File: config.mk
export PLATFORM = ihp-sg13g2
export DESIGN_NAME = mem_stage_flat
export DESIGN_NICKNAME = d
export VERILOG_FILES = /design/src/rtl/mem_stage_pkg.sv /design/src/rtl/mem_stage_if.sv /design/src/rtl/mem_stage_load_align.sv /design/src/rtl/mem_stage.sv /design/src/flat_wrapper.sv
export SDC_FILE = /design/constraint.sdc
export NUM_CORES = 1
export LEC_CHECK = 0
export BUFFER_PORTS_ARGS = -buffer_cell sg13g2_buf_4
export CAP_MARGIN = 20
export CORE_UTILIZATION = 53
export CTS_BUF_LIST = sg13g2_buf_8
export CTS_CLUSTER_DIAMETER = 40
export DETAILED_ROUTE_END_ITERATION = 7
export GPL_ROUTABILITY_DRIVEN = 0
export GPL_TIMING_DRIVEN = 1
export PLACE_DENSITY = 0.85
export SLEW_MARGIN = 20
export SYNTH_ARGS = -nofsm -noshare
export SYNTH_HDL_FRONTEND = slang
export SYNTH_HIERARCHICAL = 1
export SYNTH_SLANG_ARGS = --single-unit
File: constraint.sdc
create_clock -name clk -period 1.7 [get_ports clk]
set_input_delay 0.34 -clock clk [delete_from_list [all_inputs] [get_ports clk]]
set_output_delay 0.34 -clock clk [all_outputs]
set_load 0.005 [all_outputs]
File: src/rtl/mem_stage_pkg.sv
// Shared bus types, funct3 access codes and FSM encodings for the MEM stage.
package mem_stage_pkg;

  typedef logic [31:0] reg_bus_t;
  typedef logic [4:0]  reg_addr_t;
  typedef logic [5:0]  stall_ctl_t;

  localparam reg_addr_t NopRegAddr = 5'd0;
  localparam int        StallMem   = 4;

  localparam logic [2:0] F3Lb  = 3'b000;
  localparam logic [2:0] F3Lh  = 3'b001;
  localparam logic [2:0] F3Lw  = 3'b010;
  localparam logic [2:0] F3Lbu = 3'b100;
  localparam logic [2:0] F3Lhu = 3'b101;
  localparam logic [2:0] F3Sb  = 3'b000;
  localparam logic [2:0] F3Sh  = 3'b001;
  localparam logic [2:0] F3Sw  = 3'b010;

  // The low two funct3 bits encode the access size for loads and stores alike.
  localparam logic [1:0] SizeByte = 2'b00;
  localparam logic [1:0] SizeHalf = 2'b01;
  localparam logic [1:0] SizeWord = 2'b10;

  localparam logic [1:0] MemIdle = 2'd0;
  localparam logic [1:0] MemWait = 2'd1;
  localparam logic [1:0] MemDone = 2'd2;

  function automatic logic access_aligned(input logic [1:0] size, input logic [1:0] off);
    case (size)
      SizeByte: return 1'b1;
      SizeHalf: return !off[0];
      default:  return off == 2'b00;
    endcase
  endfunction

endpackage

File: src/rtl/mem_stage_if.sv
// Data-bus request/response bundle between the MEM stage and the data memory.
interface mem_stage_if;
  import mem_stage_pkg::*;

  logic     req;
  logic     we;
  reg_bus_t addr;
  reg_bus_t wdata;
  logic [3:0] wstrb;
  reg_bus_t rdata;
  logic     ack;

  modport master (output req, we, addr, wdata, wstrb, input rdata, ack);
  modport slave  (input req, we, addr, wdata, wstrb, output rdata, ack);

endinterface

File: src/rtl/mem_stage_load_align.sv
// Picks the byte/half lane addressed by the low address bits and extends it.
module load_align
  import mem_stage_pkg::*;
(
  input  reg_bus_t   rdata,
  input  logic [1:0] off,
  input  logic [2:0] funct3,
  output reg_bus_t   ldata
);

  logic [7:0]  lane_b;
  logic [15:0] lane_h;
  logic        sext;

  // funct3[2] set means the unsigned variants LBU/LHU.
  always_comb begin
    case (off)
      2'd0:    lane_b = rdata[7:0];
      2'd1:    lane_b = rdata[15:8];
      2'd2:    lane_b = rdata[23:16];
      default: lane_b = rdata[31:24];
    endcase
    lane_h = off[1] ? rdata[31:16] : rdata[15:0];
    sext   = !funct3[2];
    case (funct3[1:0])
      SizeByte: ldata = {{24{sext & lane_b[7]}}, lane_b};
      SizeHalf: ldata = {{16{sext & lane_h[15]}}, lane_h};
      default:  ldata = rdata;
    endcase
  end

endmodule

File: src/rtl/mem_stage.sv
// MEM pipeline stage: ALU pass-through plus load/store over a req/ack data bus
// with lane steering, stall requests and a timeout abort.
module mem_stage
  import mem_stage_pkg::*;
#(
  parameter int TIMEOUT = 16
) (
  input  logic        clk,
  input  logic        rst,
  input  reg_addr_t   rd_i,
  input  logic        regwe_i,
  input  reg_bus_t    alu_i,
  input  logic        memre_i,
  input  logic        memwe_i,
  input  logic [2:0]  funct3_i,
  input  reg_bus_t    sdata_i,
  input  stall_ctl_t  stall_i,
  output reg_addr_t   rd_o,
  output logic        regwe_o,
  output reg_bus_t    wbdata_o,
  output logic        stallreq_o,
  mem_stage_if.master dbus,
  output logic        misalign_o,
  output logic        bus_err_o
);

  localparam logic [7:0] CntLast = 8'(TIMEOUT - 1);

  logic [1:0] state, state_nxt;
  logic [7:0] cnt;
  reg_bus_t   rdata_q;
  reg_bus_t   ldata;
  reg_bus_t   st_wdata;
  logic [3:0] st_wstrb;
  logic       is_mem, aligned, mem_op, mem_stall;
  logic       busy_req, ack, abort;
  logic       unused_stall;

  assign unused_stall = ^{stall_i[5], stall_i[3:0]};

  assign is_mem    = memre_i | memwe_i;
  assign aligned   = access_aligned(funct3_i[1:0], alu_i[1:0]);
  assign mem_op    = is_mem & aligned;
  assign mem_stall = stall_i[StallMem];
  assign busy_req  = ((state == MemIdle) && mem_op) || (state == MemWait);
  assign ack       = busy_req & dbus.ack;
  assign abort     = (state == MemWait) && !dbus.ack && (cnt == CntLast);

  load_align u_load_align (
    .rdata  (dbus.rdata),
    .off    (alu_i[1:0]),
    .funct3 (funct3_i),
    .ldata  (ldata)
  );

  always_comb begin
    st_wdata = sdata_i;
    st_wstrb = 4'b1111;
    case (funct3_i[1:0])
      SizeByte: begin
        st_wdata = {4{sdata_i[7:0]}};
        st_wstrb = 4'b0001 << alu_i[1:0];
      end
      SizeHalf: begin
        st_wdata = {2{sdata_i[15:0]}};
        st_wstrb = alu_i[1] ? 4'b1100 : 4'b0011;
      end
      default: ;
    endcase
  end

  // A completed access only parks in DONE when MEM is frozen and cannot consume it.
  always_comb begin
    state_nxt = state;
    case (state)
      MemIdle: begin
        if (mem_op) state_nxt = ack ? (mem_stall ? MemDone : MemIdle) : MemWait;
      end
      MemWait: begin
        if (ack || abort) state_nxt = mem_stall ? MemDone : MemIdle;
      end
      MemDone: begin
        if (!mem_stall) state_nxt = MemIdle;
      end
      default: state_nxt = MemIdle;
    endcase
  end

  always_ff @(posedge clk) begin
    if (rst) begin
      state   <= MemIdle;
      cnt     <= '0;
      rdata_q <= '0;
    end else begin
      state <= state_nxt;
      if (state != MemWait) cnt <= '0;
      else if (!ack)        cnt <= cnt + 8'd1;
      if (ack && mem_stall) rdata_q <= ldata;
      else if (abort)       rdata_q <= '0;
    end
  end

  // Every output is gated by reset so an in-flight request vanishes immediately.
  always_comb begin
    rd_o       = NopRegAddr;
    regwe_o    = 1'b0;
    wbdata_o   = '0;
    stallreq_o = 1'b0;
    misalign_o = 1'b0;
    bus_err_o  = 1'b0;
    dbus.req   = 1'b0;
    dbus.we    = 1'b0;
    dbus.addr  = '0;
    dbus.wdata = '0;
    dbus.wstrb = '0;
    if (!rst) begin
      rd_o       = rd_i;
      misalign_o = is_mem & !aligned;
      regwe_o    = regwe_i & !memwe_i & !misalign_o & !abort;
      bus_err_o  = abort;
      if (busy_req) begin
        dbus.req   = 1'b1;
        dbus.we    = memwe_i;
        dbus.addr  = {alu_i[31:2], 2'b00};
        dbus.wdata = memwe_i ? st_wdata : '0;
        dbus.wstrb = memwe_i ? st_wstrb : 4'b0000;
        stallreq_o = !dbus.ack & !abort;
      end
      if (state == MemDone)          wbdata_o = rdata_q;
      else if (mem_op && !memwe_i)   wbdata_o = ldata;
      else                           wbdata_o = alu_i;
    end
  end

endmodule

File: src/flat_wrapper.sv
// flat-port wrapper written by rule: the top's interface ports become plain ports
module mem_stage_flat import mem_stage_pkg::*;
#(
  parameter int TIMEOUT = 16
)
  (clk, rst, rd_i, regwe_i, alu_i, memre_i, memwe_i, funct3_i, sdata_i, stall_i, rd_o, regwe_o, wbdata_o, stallreq_o, misalign_o, bus_err_o, dbus_req, dbus_we, dbus_addr, dbus_wdata, dbus_wstrb, dbus_rdata, dbus_ack);
  mem_stage_if dbus_i ();
  input  logic clk;
  input  logic rst;
  input  reg_addr_t rd_i;
  input  logic regwe_i;
  input  reg_bus_t alu_i;
  input  logic memre_i;
  input  logic memwe_i;
  input  logic [2:0] funct3_i;
  input  reg_bus_t sdata_i;
  input  stall_ctl_t stall_i;
  output reg_addr_t rd_o;
  output logic regwe_o;
  output reg_bus_t wbdata_o;
  output logic stallreq_o;
  output logic misalign_o;
  output logic bus_err_o;
  output wire logic [$bits(dbus_i.req)-1:0] dbus_req;
  output wire logic [$bits(dbus_i.we)-1:0] dbus_we;
  output wire logic [$bits(dbus_i.addr)-1:0] dbus_addr;
  output wire logic [$bits(dbus_i.wdata)-1:0] dbus_wdata;
  output wire logic [$bits(dbus_i.wstrb)-1:0] dbus_wstrb;
  input wire logic [$bits(dbus_i.rdata)-1:0] dbus_rdata;
  input wire logic [$bits(dbus_i.ack)-1:0] dbus_ack;
  assign dbus_req = dbus_i.req;
  assign dbus_we = dbus_i.we;
  assign dbus_addr = dbus_i.addr;
  assign dbus_wdata = dbus_i.wdata;
  assign dbus_wstrb = dbus_i.wstrb;
  assign dbus_i.rdata = dbus_rdata;
  assign dbus_i.ack = dbus_ack;
  mem_stage #(.TIMEOUT(TIMEOUT)) u_core (.clk(clk), .rst(rst), .rd_i(rd_i), .regwe_i(regwe_i), .alu_i(alu_i), .memre_i(memre_i), .memwe_i(memwe_i), .funct3_i(funct3_i), .sdata_i(sdata_i), .stall_i(stall_i), .rd_o(rd_o), .regwe_o(regwe_o), .wbdata_o(wbdata_o), .stallreq_o(stallreq_o), .dbus(dbus_i), .misalign_o(misalign_o), .bus_err_o(bus_err_o));
endmodule
-- Yosys cells after proc, flatten, opt, wreduce, memory -nomap -nowiden
Cells that the tools add are included.
- register bits: 42
- output and inout port bits: 111
- input port bits: 116
- eq/ne operators: 10
- muxes and demuxes: 36
- add/subtract/negate cells: 1
- reductions and logical operators: 20
- shifts and indexed selects: 1
- bitwise gates (word level): 10
- operator list (kind ; count):
    $mux W32 ; 10
    $pmux W32 S2 ; 2
    $pmux W8 S3 ; 1
    $mux W16 ; 1
    $mux W4 ; 4
    $mux W2 ; 5
    $and A1 B1 Y1 ; 9
    $mux W1 ; 9
    $add A8 B1 Y8 const B ; 1
    $eq A8 B4 Y1 const B ; 1
    $pmux W4 S2 ; 1
    $logic_not A1 Y1 ; 7
    $eq A2 B1 Y1 const B ; 3
    $logic_not A2 Y1 ; 3
    $pmux W2 S3 ; 1
    $logic_and A1 B1 Y1 ; 5
    $mux W5 ; 1
    $eq A2 B2 Y1 const B ; 2
    $ne A2 B1 Y1 const B ; 2
    $ne A2 B2 Y1 const B ; 2
    $shl A1 B2 Y4 const A ; 1
    $reduce_and A3 Y1 ; 1
    $logic_or A1 B1 Y1 ; 2
    $pmux W1 S2 ; 1
    other kinds (3) ; 3

-- Logic depth before layout (Yosys ltp)
Gate-level depths: netlist of run 1.
- word-level depth: 9
- depth in mapped cells: 11

-- Modules after synthesis
The synthesis of run 1 kept the hierarchy.
- modules (own cells, without submodules) (module ; cells an instance ; instances ; area each (um^2) ; seq. area each (um^2)):
    mem_stage ; 569 ; 1 ; 7480.8 ; 2057.5
    load_align ; 125 ; 1 ; 1284.0 ; 0.0

-- Worst setup path before layout of run 1
No wires, ideal clock.
- path kind: input to output
- from: in alu_i[1]
- to: out wbdata_o[21]
- slack: 154 ps
- stages on the path: 10
- required time: 1360 ps
- data arrival time: 1206 ps
- cells stage by stage: buf_16 -> mux2_1 -> a221oi_1 -> buf_4 -> buf_16 -> a21oi_2 -> nor2b_1 -> nand2_1 -> mux2_1 -> o21ai_1
- cells in the longest elaborated chain, start to end: 7
- ends and longest elaborated chain (element ; line ; RTL):
    from (decl) ; flat_wrapper.sv:12 ; input reg_bus_t alu_i;
    $eq A2 B2 Y1 (tied with other cells) ; mem_stage_load_align.sv:17 ; case (off)
    $pmux W8 S3 ; mem_stage_load_align.sv:17 ;
    $and A1 B1 Y1 ; mem_stage_load_align.sv:26 ; SizeByte: ldata = {{24{sext & lane_b[7]}}, lane_b};
    $pmux W32 S2 (*) ; mem_stage_load_align.sv:25 ; case (funct3[1:0])
    named net u_core.ldata[21] ; mem_stage.sv:32 ; reg_bus_t ldata;
    $mux W32 (*) ; mem_stage.sv:130 ; else if (mem_op && !memwe_i) wbdata_o = ldata;
    $mux W32 (*) ; mem_stage.sv:129 ; if (state == MemDone) wbdata_o = rdata_q;
    $mux W32 (*) ; mem_stage.sv:116 ; if (!rst) begin
    to (decl) ; flat_wrapper.sv:20 ; output reg_bus_t wbdata_o;
The timed path passes the listed nets; every way through them passes the cells marked *.

-- Final worst setup path of run 1
- from: in alu_i[1]
- to: reg u_core.rdata_q[3]
- RTL lines (element ; line ; RTL):
    $eq A2 B2 Y1 (tied with other cells) ; mem_stage_load_align.sv:17 ;
    $pmux W8 S3 ; mem_stage_load_align.sv:17 ;
    $pmux W32 S2 (*) ; mem_stage_load_align.sv:25 ;
    named net u_core.ldata[3] ; mem_stage.sv:32 ;
    $mux W32 (*) ; mem_stage.sv:98 ; if (ack && mem_stall) rdata_q <= ldata;
    to (signal assigned) ; mem_stage.sv:98 ;
    to (decl) ; mem_stage.sv:31 ; reg_bus_t rdata_q;
Marks and branches as above.
A chain may end at the register's enable or synchronous reset.

==> results of run 1 <==
-- per-stage QoR --
| step | util | total power, mW | hold slack [ns] |
|---|---|---|---|
| after floorplan | - | 1.86 | 0.347 |
| after global placement | 0.810 | 2.33 | 0.359 |
| after detailed placement | 0.810 | 2.36 | 0.378 |
| after CTS | 0.849 | 3.13 | 0.322 |
| after global routing | 0.882 | 3.35 | 0.324 |
| final | 0.882 | 3.22 | 0.339 |
-- per-layer routing --
metal / vias to the layer above / track usage
Metal4: 2 / 0.00719
Metal5: - / 0
Metal3: 422 / 0.214
Metal1: 3109 / -
Metal2: 3006 / 0.349
-- flip-flops by register name (all words and copies together), names as in the netlist --
| name | count |
|---|---|
| u_core/rdata_q | 32 |
| u_core/cnt | 8 |
| u_core/state | 2 |
-- cells in the mapped netlist, drive strengths merged --
cell / instances / share of area
nand4: 2 / 0.0025
nand2: 83 / 0.069
a221oi: 3 / 0.0050
or3: 1 / 0.0014
nor2b: 52 / 0.054
tielo: 1 / 0.00083
inv: 24 / 0.015
a21oi: 54 / 0.063
or2: 4 / 0.0041
and3: 2 / 0.0029
tiehi: 1 / 0.00083
nor2: 61 / 0.051
and2: 57 / 0.059
buf: 65 / 0.077
dfrbpq: 42 / 0.23
a22oi: 17 / 0.021
and4: 2 / 0.0033
a21o: 16 / 0.023
nor4: 2 / 0.0037
nand3: 9 / 0.0093
mux2: 80 / 0.17
o21ai: 39 / 0.040
nand3b: 34 / 0.049
nor3: 8 / 0.0083
nand2b: 35 / 0.036
-- kinds of logic (layout without fill, tap and decap cells) --
| family | count (synthesis) | in the layout | share of synthesized area |
|---|---|---|---|
| AND/OR/NAND/NOR | 352 | 352 | 0.354 |
| AO/OA/AOI/OAI | 129 | 129 | 0.152 |
| buffers and inverters | 89 | 454 | 0.0921 |
| multiplexers | 80 | 80 | 0.166 |
| flip-flops | 42 | 42 | 0.235 |
| other | 2 | 44 | 0.00166 |
-- worst register-to-register path: stages, from the launching register on --
cell	delay (ns)
dfrbpq_1	0.23
nand4_1	0.12
buf_2	0.11
nor4_2	0.17
buf_1	0.19
buf_1	0.24
nor2_1	0.09
mux2_1	0.12
-- cell type report --
type	instances	area share
Clock buffer	9	0.0151
Clock inverter	6	0.00232
Inverter	24	0.00952
Tie cell	44	0.0226
Multi-Input combinational cell	561	0.440
Timing Repair Buffer	415	0.364
Sequential cell	42	0.146
-- repair_timing --
action / CTS / global route
endpoints found under the hold margin: 0 / 0
setup endpoints to repair: 81 / 91
hold buffers: 0 / 0
setup buffers: 15 / 32
pin swaps: 15 / 21
gates resized for setup: 60 / 62
cloned: 0 / 0
-- path summary, 6_finish.rpt --
kind	end	slack (ns)
max	u_core/rdata_q[3]$_SDFFE_PP0P_	-0.11
min	u_core/state[1]$_SDFFE_PP0P_	0.34
max reg2reg	u_core/rdata_q[17]$_SDFFE_PP0P_	0.31
min reg2reg	u_core/cnt[0]$_SDFFE_PP0N_	0.37
-- power groups by stage --
| stage | combinational, mW | clock [mW] | sequential, mW |
|---|---|---|---|
| finish | 1.11 | 0.722 | 1.39 |
| global route | 1.19 | 0.773 | 1.39 |
| CTS | 1.02 | 0.731 | 1.39 |
| detailed placement | 0.958 | 0 | 1.40 |
| global placement | 0.930 | 0 | 1.40 |
| floorplan | 0.467 | 0 | 1.40 |
==> metrics.log, run 1 <==
INFO  metric port_buffers = 219
INFO  metric die-height = 164 um
INFO  metric netlist-cell-type-count = 32
INFO  metric metal4_wirelength = 2.45 mm
INFO  metric min-delay-start = stall_i[4]
INFO  metric detailedRoute.firstIterationViolations = 493
INFO  metric clkTransAtPathRegs = 0.03 ns
INFO  metric routed-via-count = 6539
INFO  metric timing.rr.start = u_core/cnt[0]$_SDFFE_PP0N_
INFO  metric power.net_switching = 0.800 mW
INFO  metric route.detailed.wl_per_inst = 27.5 um
INFO  metric final-instance-count-excl-fill = 1101
INFO  metric clock_power_share = 0.224
INFO  metric timing.reg2reg.worst_path_depth = 7
INFO  metric final-hold-violation-count = 0
INFO  metric worst_pin_slew = 0.247 ns
INFO  metric critical_path_buf_inv_count = 13
INFO  metric min_path_type = in -> reg
INFO  metric layout_commonest_cell = buf_4
INFO  metric maxSlewHeadroom = 0.902
INFO  metric num_tap_cells = 0
INFO  metric number_of_pins_with_negative_max_slew_slack_in_the_final_report = 0
INFO  metric power.sequential.fraction = 0.431
INFO  metric power.share.switching = 0.248
INFO  metric finish.net_count = 1213
INFO  metric setup_repair_after_global_routing_missed_its_margin = yes
INFO  metric drc_errors = 0
INFO  metric required = 1.76 ns
INFO  metric synthCells = 694
INFO  metric timing.critical_path.max_delay_family = buffers and inverters
INFO  metric synth_warnings = 5
INFO  metric area_growth_syn_to_layout = 60.9%
INFO  metric number_of_antenna_violations_at_the_first_check_in_global_routing = 0
INFO  metric setup_viol = 33
INFO  metric worst_clock_skew = 0.00637 ns
INFO  metric p_int = 2.42 mW
INFO  metric powerDensity = 228 mW/mm2
INFO  metric most-common-layout-cells = buf_4 (222), buf_1 (133), mux2_1 (80)
INFO  metric critical_path_peak_fanout = 8
INFO  metric cts_inserted_buffers = 9
INFO  metric clock_latency = 0.18 ns
INFO  metric antenna_cells = 0
INFO  metric critical_path_cell_count = 18
INFO  metric wl_metal3 = 13.0 mm
INFO  metric start_util = 0.548
INFO  metric post-route-min-period = 1.81 ns
INFO  metric ratio_of_cells_with_drive_above_1_in_the_final_layout = 0.351
INFO  metric hold_path_stages = 3
INFO  metric setup.worst_path.class = in -> reg
INFO  metric pins_over_their_fanout_limit = 0
INFO  metric critPathLaunch = alu_i[1]
INFO  metric status = complete, but fails checks
INFO  metric root_buffer = buf_8
INFO  metric design.core.area = 0.0160 mm2
INFO  metric timing.critical_path.slowest_stage_cell = nor2b_2
INFO  metric cts_tree = done
INFO  metric dpl_cell_area = 0.0129 mm2
INFO  metric final-seq-area = 0.00206 mm2
INFO  metric syn_avg_cell_area = 12.6 um2
INFO  metric final.setup.worst_slack = -0.111 ns
INFO  metric drv_cap = 0
INFO  metric maxUsedRoutingLayer = Metal5
INFO  metric failing_checks = negative setup slack
INFO  metric worstSetupStartpointType = input port
INFO  metric placement.setup.worst_slack = -0.125 ns
INFO  metric h_tree_levels = 3
INFO  metric final_cell_area = 0.0141 mm2
INFO  metric route.final.wire_length = 30.3 mm
INFO  metric worstPathArrival = 1.87 ns
INFO  metric comb_power_share = 0.345
INFO  metric top_level_pins = 227
INFO  metric post_drt_via_cell_ratio = 5.94
INFO  metric final.fill_count = 479
INFO  metric seq_total_area_yosys = 0.235
INFO  metric synth.cell_area = 0.00877 mm2
INFO  metric final.period_utilization = 1.07
INFO  metric place_hpwl = 22.6 mm
INFO  metric crit_path_frequent_cell = buf_1
INFO  metric die_width = 164 um
INFO  metric grt_first_pass_wirelength = 42.3 mm
INFO  metric cellLeakagePower = 285 nW
INFO  metric clk_path_buf_depth = 2
INFO  metric postRouteAntennaNets = 0
INFO  metric numClockSinks = 42
INFO  metric pin_count_of_the_biggest_net_entering_global_routing = 9
INFO  metric drt_pass1_iterations = 5
INFO  metric final.setup.tns = -2.21 ns
INFO  metric instance_count_after_placement_with_tap_cells_included = 1040
INFO  metric gr-total-overflow = 0
INFO  metric worstPathCellList = buf_16 -> buf_8 -> buf_8 -> a21o_1 -> a22oi_1 -> o21ai_1 -> nor2b_2 -> buf_1 -> buf_1 -> buf_1 -> buf_1 -> buf_1 -> buf_1 -> buf_1 -> buf_1 -> buf_1 -> buf_1 -> mux2_1
INFO  metric fp-row-count = 33
INFO  metric max_stage_delay = 0.17 ns
INFO  metric worstSetupEndpointType = register
INFO  metric multi_input_comb_area = 0.00621 mm2
INFO  metric all_layer_gr_usage = 0.139
INFO  metric maxClockFrequency = 0.552 GHz
INFO  metric fp.dieArea = 0.0268 mm2
INFO  metric vdd.ir_drop.worst = 4400 uV
INFO  metric grt_pass1_vias = 6166
INFO  metric wl_metal2 = 14.8 mm
INFO  metric postSynthRegisterBits = 42
No activity file was read; power rests on OpenSTA's default activity.
==> run 2: changes to the inputs <==
--- a/config.mk
+++ b/config.mk
@@ -7,6 +7,7 @@
 export LEC_CHECK = 0
 export BUFFER_PORTS_ARGS = -buffer_cell sg13g2_buf_4
 export CAP_MARGIN = 20
+export CORE_MARGIN = 24
 export CORE_UTILIZATION = 53
 export CTS_BUF_LIST = sg13g2_buf_8
 export CTS_CLUSTER_DIAMETER = 40
==> run 2 against run 1 <==
  * The flow still finishes with violations (negative setup slack)
  * Non-clock buffer count shrank 10
  * Worst setup slack lost 0.016 ns
  * Sequential share of layout area is 0.25 points higher
  * Via count decreased by 2.5%
  * Core utilization shrank 1.5 points
  * Worst hold slack improved by 0.0081 ns
  * First-iteration DRC count down 16%
  * Flip-flop and latch count unchanged
  * Routed wire length down 0.76%
  * Cell area decreased by 1.7%
  * Clock skew down 0.0016 ns
  * Combinational power is essentially flat
  * Critical endpoint is now wbdata_o[8]
==> metrics.log, run 2 (same netlist as run 1, synthesis figures left out) <==
INFO  metric clk_path_buf_depth = 2
INFO  metric clock_latency = 0.17 ns
INFO  metric fin_hold_ws = 0.347 ns
INFO  metric pins_over_their_fanout_limit = 0
INFO  metric drv_cap = 0
INFO  metric drc_errors = 0
INFO  metric maxClockFrequency = 0.547 GHz
INFO  metric post-route-min-period = 1.83 ns
INFO  metric grt_first_pass_wirelength = 42.8 mm
INFO  metric design.core.area = 0.0160 mm2
INFO  metric num_tap_cells = 0
INFO  metric die_width = 177 um
INFO  metric worstPathArrival = 1.49 ns
INFO  metric final.period_utilization = 1.07
INFO  metric gr-total-overflow = 0
INFO  metric overall_power = 3.17 mW
INFO  metric required = 1.36 ns
INFO  metric setup_viol = 27
INFO  metric root_buffer = buf_8
INFO  metric h_tree_levels = 3
INFO  metric clock_power_share = 0.223
INFO  metric final-hold-violation-count = 0
INFO  metric worstSetupStartpointType = input port
INFO  metric post_drt_via_cell_ratio = 5.84
INFO  metric vdd.ir_drop.worst = 4910 uV
INFO  metric ratio_of_cells_with_drive_above_1_in_the_final_layout = 0.335
INFO  metric clkTransAtPathRegs = 0.03 ns
INFO  metric start_util = 0.548
INFO  metric place_hpwl = 23.9 mm
INFO  metric power.share.switching = 0.243
INFO  metric top_level_pins = 227
INFO  metric finish.net_count = 1203
INFO  metric status = complete, but fails checks
INFO  metric failing_checks = negative setup slack
INFO  metric final.fill_count = 529
INFO  metric layout_commonest_cell = buf_4
INFO  metric pin_count_of_the_biggest_net_entering_global_routing = 9
INFO  metric final.setup.worst_slack = -0.127 ns
INFO  metric routed-via-count = 6373
INFO  metric die-height = 177 um
INFO  metric critical_path_peak_fanout = 8
INFO  metric drt_pass1_iterations = 4
INFO  metric cts_tree = done
INFO  metric powerDensity = 229 mW/mm2
INFO  metric multi_input_comb_area = 0.00617 mm2
INFO  metric largest_register_ffs = 32
INFO  metric setup_repair_after_global_routing_missed_its_margin = yes
INFO  metric antenna_cells = 0
INFO  metric setup.worst_path.class = in -> out
INFO  metric comb_power_share = 0.340
INFO  metric final.setup.tns = -1.74 ns
INFO  metric worst_clock_skew = 0.00478 ns
INFO  metric fp-row-count = 33
INFO  metric power.sequential.fraction = 0.438
INFO  metric power.net_switching = 0.770 mW
INFO  metric biggestRegsByFlops = u_core/rdata_q x32, u_core/cnt x8, u_core/state x2
INFO  metric cts_inserted_buffers = 9
INFO  metric number_of_antenna_violations_at_the_first_check_in_global_routing = 0
INFO  metric p_int = 2.40 mW
INFO  metric all_layer_gr_usage = 0.121
INFO  metric postRouteAntennaNets = 0
INFO  metric final-seq-area = 0.00206 mm2
INFO  metric maxSlewHeadroom = 0.908
INFO  metric route.detailed.wl_per_inst = 27.6 um
INFO  metric route.final.wire_length = 30.1 mm
INFO  metric area_growth_syn_to_layout = 58.2%
INFO  metric fp.dieArea = 0.0312 mm2
INFO  metric placement.setup.worst_slack = -0.110 ns
INFO  metric largest-register = u_core/rdata_q
INFO  metric worstSetupEndpointType = output pin
INFO  metric detailedRoute.firstIterationViolations = 416
INFO  metric cellLeakagePower = 289 nW
INFO  metric port_buffers = 219
INFO  metric min_path_type = in -> reg
INFO  metric number_of_pins_with_negative_max_slew_slack_in_the_final_report = 0
INFO  metric grt_pass1_vias = 6064
INFO  metric worst_pin_slew = 0.231 ns
INFO  metric final_cell_area = 0.0139 mm2
INFO  metric dpl_cell_area = 0.0129 mm2
INFO  metric most-common-layout-cells = buf_4 (231), buf_1 (137), mux2_1 (80)
INFO  metric numClockSinks = 42
run 2: cell count changes in the layout (fill, tap and decap cells not counted), sizes merged:
cell	change
buf	-10
run 2: worst paths after layout:
kind | from | to | slack [ns] | cells after the start
setup / recovery | alu_i[0] | wbdata_o[8] | -0.13 | 11
hold / removal | stall_i[4] | u_core/state[1]$_SDFFE_PP0P_ | 0.35 | 3
setup reg to reg | u_core/cnt[0]$_SDFFE_PP0N_ | u_core/rdata_q[9]$_SDFFE_PP0P_ | 0.28 | 6
hold reg to reg | u_core/cnt[7]$_SDFFE_PP0N_ | u_core/cnt[7]$_SDFFE_PP0N_ | 0.40 | 2
run 2: final cells by class:
cell class	count	share of cell area
clock inverters	6	0.00236
flip-flops and latches	42	0.148
tie cells	44	0.0230
inverters	24	0.00955
repair buffers	405	0.357
multi-input cells	561	0.445
clock buffers	9	0.0153
run 2: power by group through the flow:
stage                     sequential, mW  clock, mW  combinational (mW)
after detailed placement            1.40          0               0.954
after global routing                1.39      0.756                1.15
after global placement              1.40          0               0.924
after floorplan                     1.40          0               0.467
after CTS                           1.39      0.710                1.00
final                               1.39      0.706                1.08
run 2: through the flow:
stage | util | std cells
detailed placement | 0.807 | 1038
global placement | 0.807 | 1037
global route | 0.867 | 1091
floorplan | - | 736
CTS | 0.843 | 1068
finish | 0.867 | 1091
run 2: metal layers:
layer / GRT usage / up-vias / routed length [um]
Metal1: - / 3101 / -
Metal2: 0.299 / 2910 / 14500
Metal3: 0.194 / 360 / 13300
Metal4: 0.00377 / 2 / 2280
Metal5: 0 / - / 12
run 2: worst max-delay path: stages:
cell      delay, ns
buf_4          0.07
buf_2          0.10
mux2_1         0.16
nand3b_1       0.09
buf_4          0.13
nand2_2        0.04
nor2b_2        0.13
nand2_1        0.10
mux2_1         0.15
o21ai_1        0.05
buf_4          0.12
run 2: what timing repair did:
item / CTS / global route
setup endpoints to repair: 80 / 89
cloned: 0 / 0
hold buffers: 0 / 0
setup buffers: 15 / 25
pin swaps: 9 / 14
gates resized for setup: 52 / 57
==> run 3: changes to the inputs <==
--- a/config.mk
+++ b/config.mk
@@ -10,7 +10,6 @@
 export CORE_MARGIN = 24
 export CORE_UTILIZATION = 53
 export CTS_BUF_LIST = sg13g2_buf_8
-export CTS_CLUSTER_DIAMETER = 40
 export DETAILED_ROUTE_END_ITERATION = 7
 export GPL_ROUTABILITY_DRIVEN = 0
 export GPL_TIMING_DRIVEN = 1
==> constraint.sdc (replaced) <==
create_clock -name clk -period 1.7 [get_ports clk]
set_input_delay 0.34 -clock clk [delete_from_list [all_inputs] [get_ports clk]]
set_output_delay 0.34 -clock clk [all_outputs]
set_load 0.05 [all_outputs]
==> run 3 against run 2 <==
  * Flip-flop and latch count unchanged
  * Largest power group is now combinational cells
  * The run still ends with negative setup slack unresolved
  * Combinational power is 42% higher
  * Worst hold slack improved by 0.031 ns
  * Worst setup slack worse by 0.19 ns
  * Clock power increased by 6.7%
==> metrics.log, run 3 (same netlist as run 1, synthesis figures left out) <==
INFO  metric cellLeakagePower = 272 nW
INFO  metric area_growth_syn_to_layout = 71.8%
INFO  metric power.sequential.fraction = 0.378
INFO  metric crit_end = wbdata_o[15]
INFO  metric final-hold-violation-count = 0
INFO  metric status = complete, but fails checks
INFO  metric h_tree_levels = 3
INFO  metric drv_cap = 0
INFO  metric p_int = 2.52 mW
INFO  metric timing.rr.start = u_core/cnt[0]$_SDFFE_PP0N_
INFO  metric clkTransAtPathRegs = 0.03 ns
INFO  metric detailedRoute.firstIterationViolations = 893
INFO  metric utilization = 0.942
INFO  metric numClockSinks = 42
INFO  metric fp-row-count = 33
INFO  metric critPathLaunch = alu_i[1]
INFO  metric number_of_pins_with_negative_max_slew_slack_in_the_final_report = 0
INFO  metric post-route-min-period = 2.01 ns
INFO  metric clock_latency = 0.18 ns
INFO  metric worst_clock_skew = 0.00643 ns
INFO  metric worstPathCellList = buf_16 -> mux2_1 -> buf_1 -> mux2_1 -> nand3b_1 -> buf_4 -> nand3_1 -> nor2b_2 -> nand2_1 -> mux2_1 -> o21ai_1 -> buf_4
INFO  metric place_hpwl = 23.9 mm
INFO  metric dpl_cell_area = 0.0131 mm2
INFO  metric gr-total-overflow = 0
INFO  metric ratio_of_cells_with_drive_above_1_in_the_final_layout = 0.352
INFO  metric antenna_cells = 0
INFO  metric layout_commonest_cell = buf_4
INFO  metric drt_pass1_iterations = 5
INFO  metric critical_path_peak_fanout = 8
INFO  metric largest-register = u_core/rdata_q
INFO  metric final_cell_area = 0.0151 mm2
INFO  metric power.net_switching = 1.15 mW
INFO  metric failing_checks = negative setup slack
INFO  metric maxClockFrequency = 0.496 GHz
INFO  metric cts_tree = done
INFO  metric destination_of_the_worst_register_to_register_timing_path = u_core/rdata_q[13]$_SDFFE_PP0P_
INFO  metric crit_path_frequent_cell = mux2_1
INFO  metric finish.net_count = 1236
INFO  metric final.setup.worst_slack = -0.314 ns
INFO  metric top_level_pins = 227
INFO  metric num_tap_cells = 0
INFO  metric worstSetupEndpointType = output pin
INFO  metric die_width = 177 um
INFO  metric maxSlewHeadroom = 0.892
INFO  metric cts_inserted_buffers = 9
INFO  metric pins_over_their_fanout_limit = 0
INFO  metric setup.worst_path.class = in -> out
INFO  metric postRouteAntennaNets = 0
INFO  metric pin_count_of_the_biggest_net_entering_global_routing = 9
INFO  metric route.detailed.wl_per_inst = 35.0 um
INFO  metric drc_errors = 0
INFO  metric overall_power = 3.67 mW
INFO  metric timing.reg2reg.worst_path_depth = 7
INFO  metric biggestRegsByFlops = u_core/rdata_q x32, u_core/cnt x8, u_core/state x2
INFO  metric number_of_antenna_violations_at_the_first_check_in_global_routing = 0
INFO  metric final.period_utilization = 1.18
INFO  metric comb_power_share = 0.417
INFO  metric required = 1.36 ns
INFO  metric power.share.switching = 0.313
INFO  metric grt_pass1_vias = 6248
INFO  metric most-common-layout-cells = buf_4 (165), buf_1 (154), buf_8 (98)
INFO  metric min_path_type = in -> reg
INFO  metric max_stage_delay = 0.17 ns
INFO  metric clock_power_share = 0.205
INFO  metric port_buffers = 219
INFO  metric setup_repair_after_global_routing_missed_its_margin = yes
INFO  metric clk_path_buf_depth = 2
INFO  metric die-height = 177 um
INFO  metric start_util = 0.548
INFO  metric grt_first_pass_wirelength = 44.2 mm
INFO  metric worstPathArrival = 1.67 ns
INFO  metric worstSetupStartpointType = input port
INFO  metric routed-via-count = 7436
INFO  metric timing.critical_path.slowest_stage_cell = buf_4
INFO  metric powerDensity = 244 mW/mm2
INFO  metric ctsHoldBuffers = 0
INFO  metric root_buffer = buf_8
INFO  metric route.final.wire_length = 39.4 mm
INFO  metric largest_register_ffs = 32
INFO  metric vdd.ir_drop.worst = 6630 uV
INFO  metric post_drt_via_cell_ratio = 6.62
INFO  metric setup_viol = 108
INFO  metric fp.dieArea = 0.0312 mm2
INFO  metric regToRegSetupSlack = 0.12 ns
INFO  metric design.core.area = 0.0160 mm2
INFO  metric worst_pin_slew = 0.270 ns
INFO  metric all_layer_gr_usage = 0.125
[run 3: cell count changes in the layout (fill, tap and decap cells not counted), sizes merged]
cell / previous run / this run
buf: 414 / 447
[run 3: routing by layer]
metal	wire length, um	global-route usage
Metal2	17900	0.311
Metal3	15500	0.192
Metal5	112	0
Metal4	5900	0.0117
[run 3: repair_timing]
action / 4_1_cts / 5_1_grt
pin swaps: 21 / 21
endpoints found under the setup margin: 67 / 77
gates resized for setup: 61 / 132
setup buffers: 26 / 39
[run 3: final cells by class]
| class | instances | area (um2) |
|---|---|---|
| multi-input cells | 561 | 6240 |
| flip-flops and latches | 42 | 2060 |
| fillers | 339 | 925 |
| inverters | 24 | 131 |
| tie cells | 44 | 319 |
| clock inverters | 6 | 32.7 |
| repair buffers | 438 | 6070 |
| clock buffers | 9 | 212 |
[run 3: worst min path at each step]
stage	from	to	slack, ns	depth (start not counted)
final	stall_i[4]	u_core/state[1]$_SDFFE_PP0P_	0.38	3
after global placement	u_core/cnt[0]$_SDFFE_PP0N_	u_core/cnt[0]$_SDFFE_PP0N_	0.36	2
after detailed placement	u_core/cnt[0]$_SDFFE_PP0N_	u_core/cnt[0]$_SDFFE_PP0N_	0.37	2
after global routing	stall_i[4]	u_core/state[1]$_SDFFE_PP0P_	0.37	3
after floorplan	u_core/cnt[7]$_SDFFE_PP0N_	u_core/cnt[7]$_SDFFE_PP0N_	0.35	2
after CTS	stall_i[4]	u_core/state[1]$_SDFFE_PP0P_	0.33	3
[run 3: power by group through the flow]
stage / clock [mW] / sequential, mW / combinational (mW)
2_1_floorplan: 0 / 1.40 / 0.699
3_3_place_gp: 0 / 1.40 / 1.18
3_5_place_dp: 0 / 1.40 / 1.21
4_1_cts: 0.716 / 1.39 / 1.29
5_1_grt: 0.784 / 1.39 / 1.59
6_report: 0.753 / 1.39 / 1.53
[run 3: worst max-delay path, delay by kind of cell]
kind	cells	cell delay, ns
multiplexers	3	0.41
AO/OA/AOI/OAI	1	0.07
AND/OR/NAND/NOR	4	0.40
buffers and inverters	4	0.43
[run 3: per-stage QoR]
| step | hold slack [ns] | setup WS (ns) | TNS [ns] | instances |
|---|---|---|---|---|
| after floorplan | 0.347 | -0.0366 | -0.715 | 736 |
| after global placement | 0.357 | -0.148 | -3.25 | 1049 |
| after detailed placement | 0.369 | -0.215 | -4.97 | 1049 |
| after CTS | 0.334 | -0.137 | -2.77 | 1088 |
| after global routing | 0.374 | -0.388 | -27.85 | 1124 |
| final | 0.378 | -0.314 | -20.09 | 1124 |
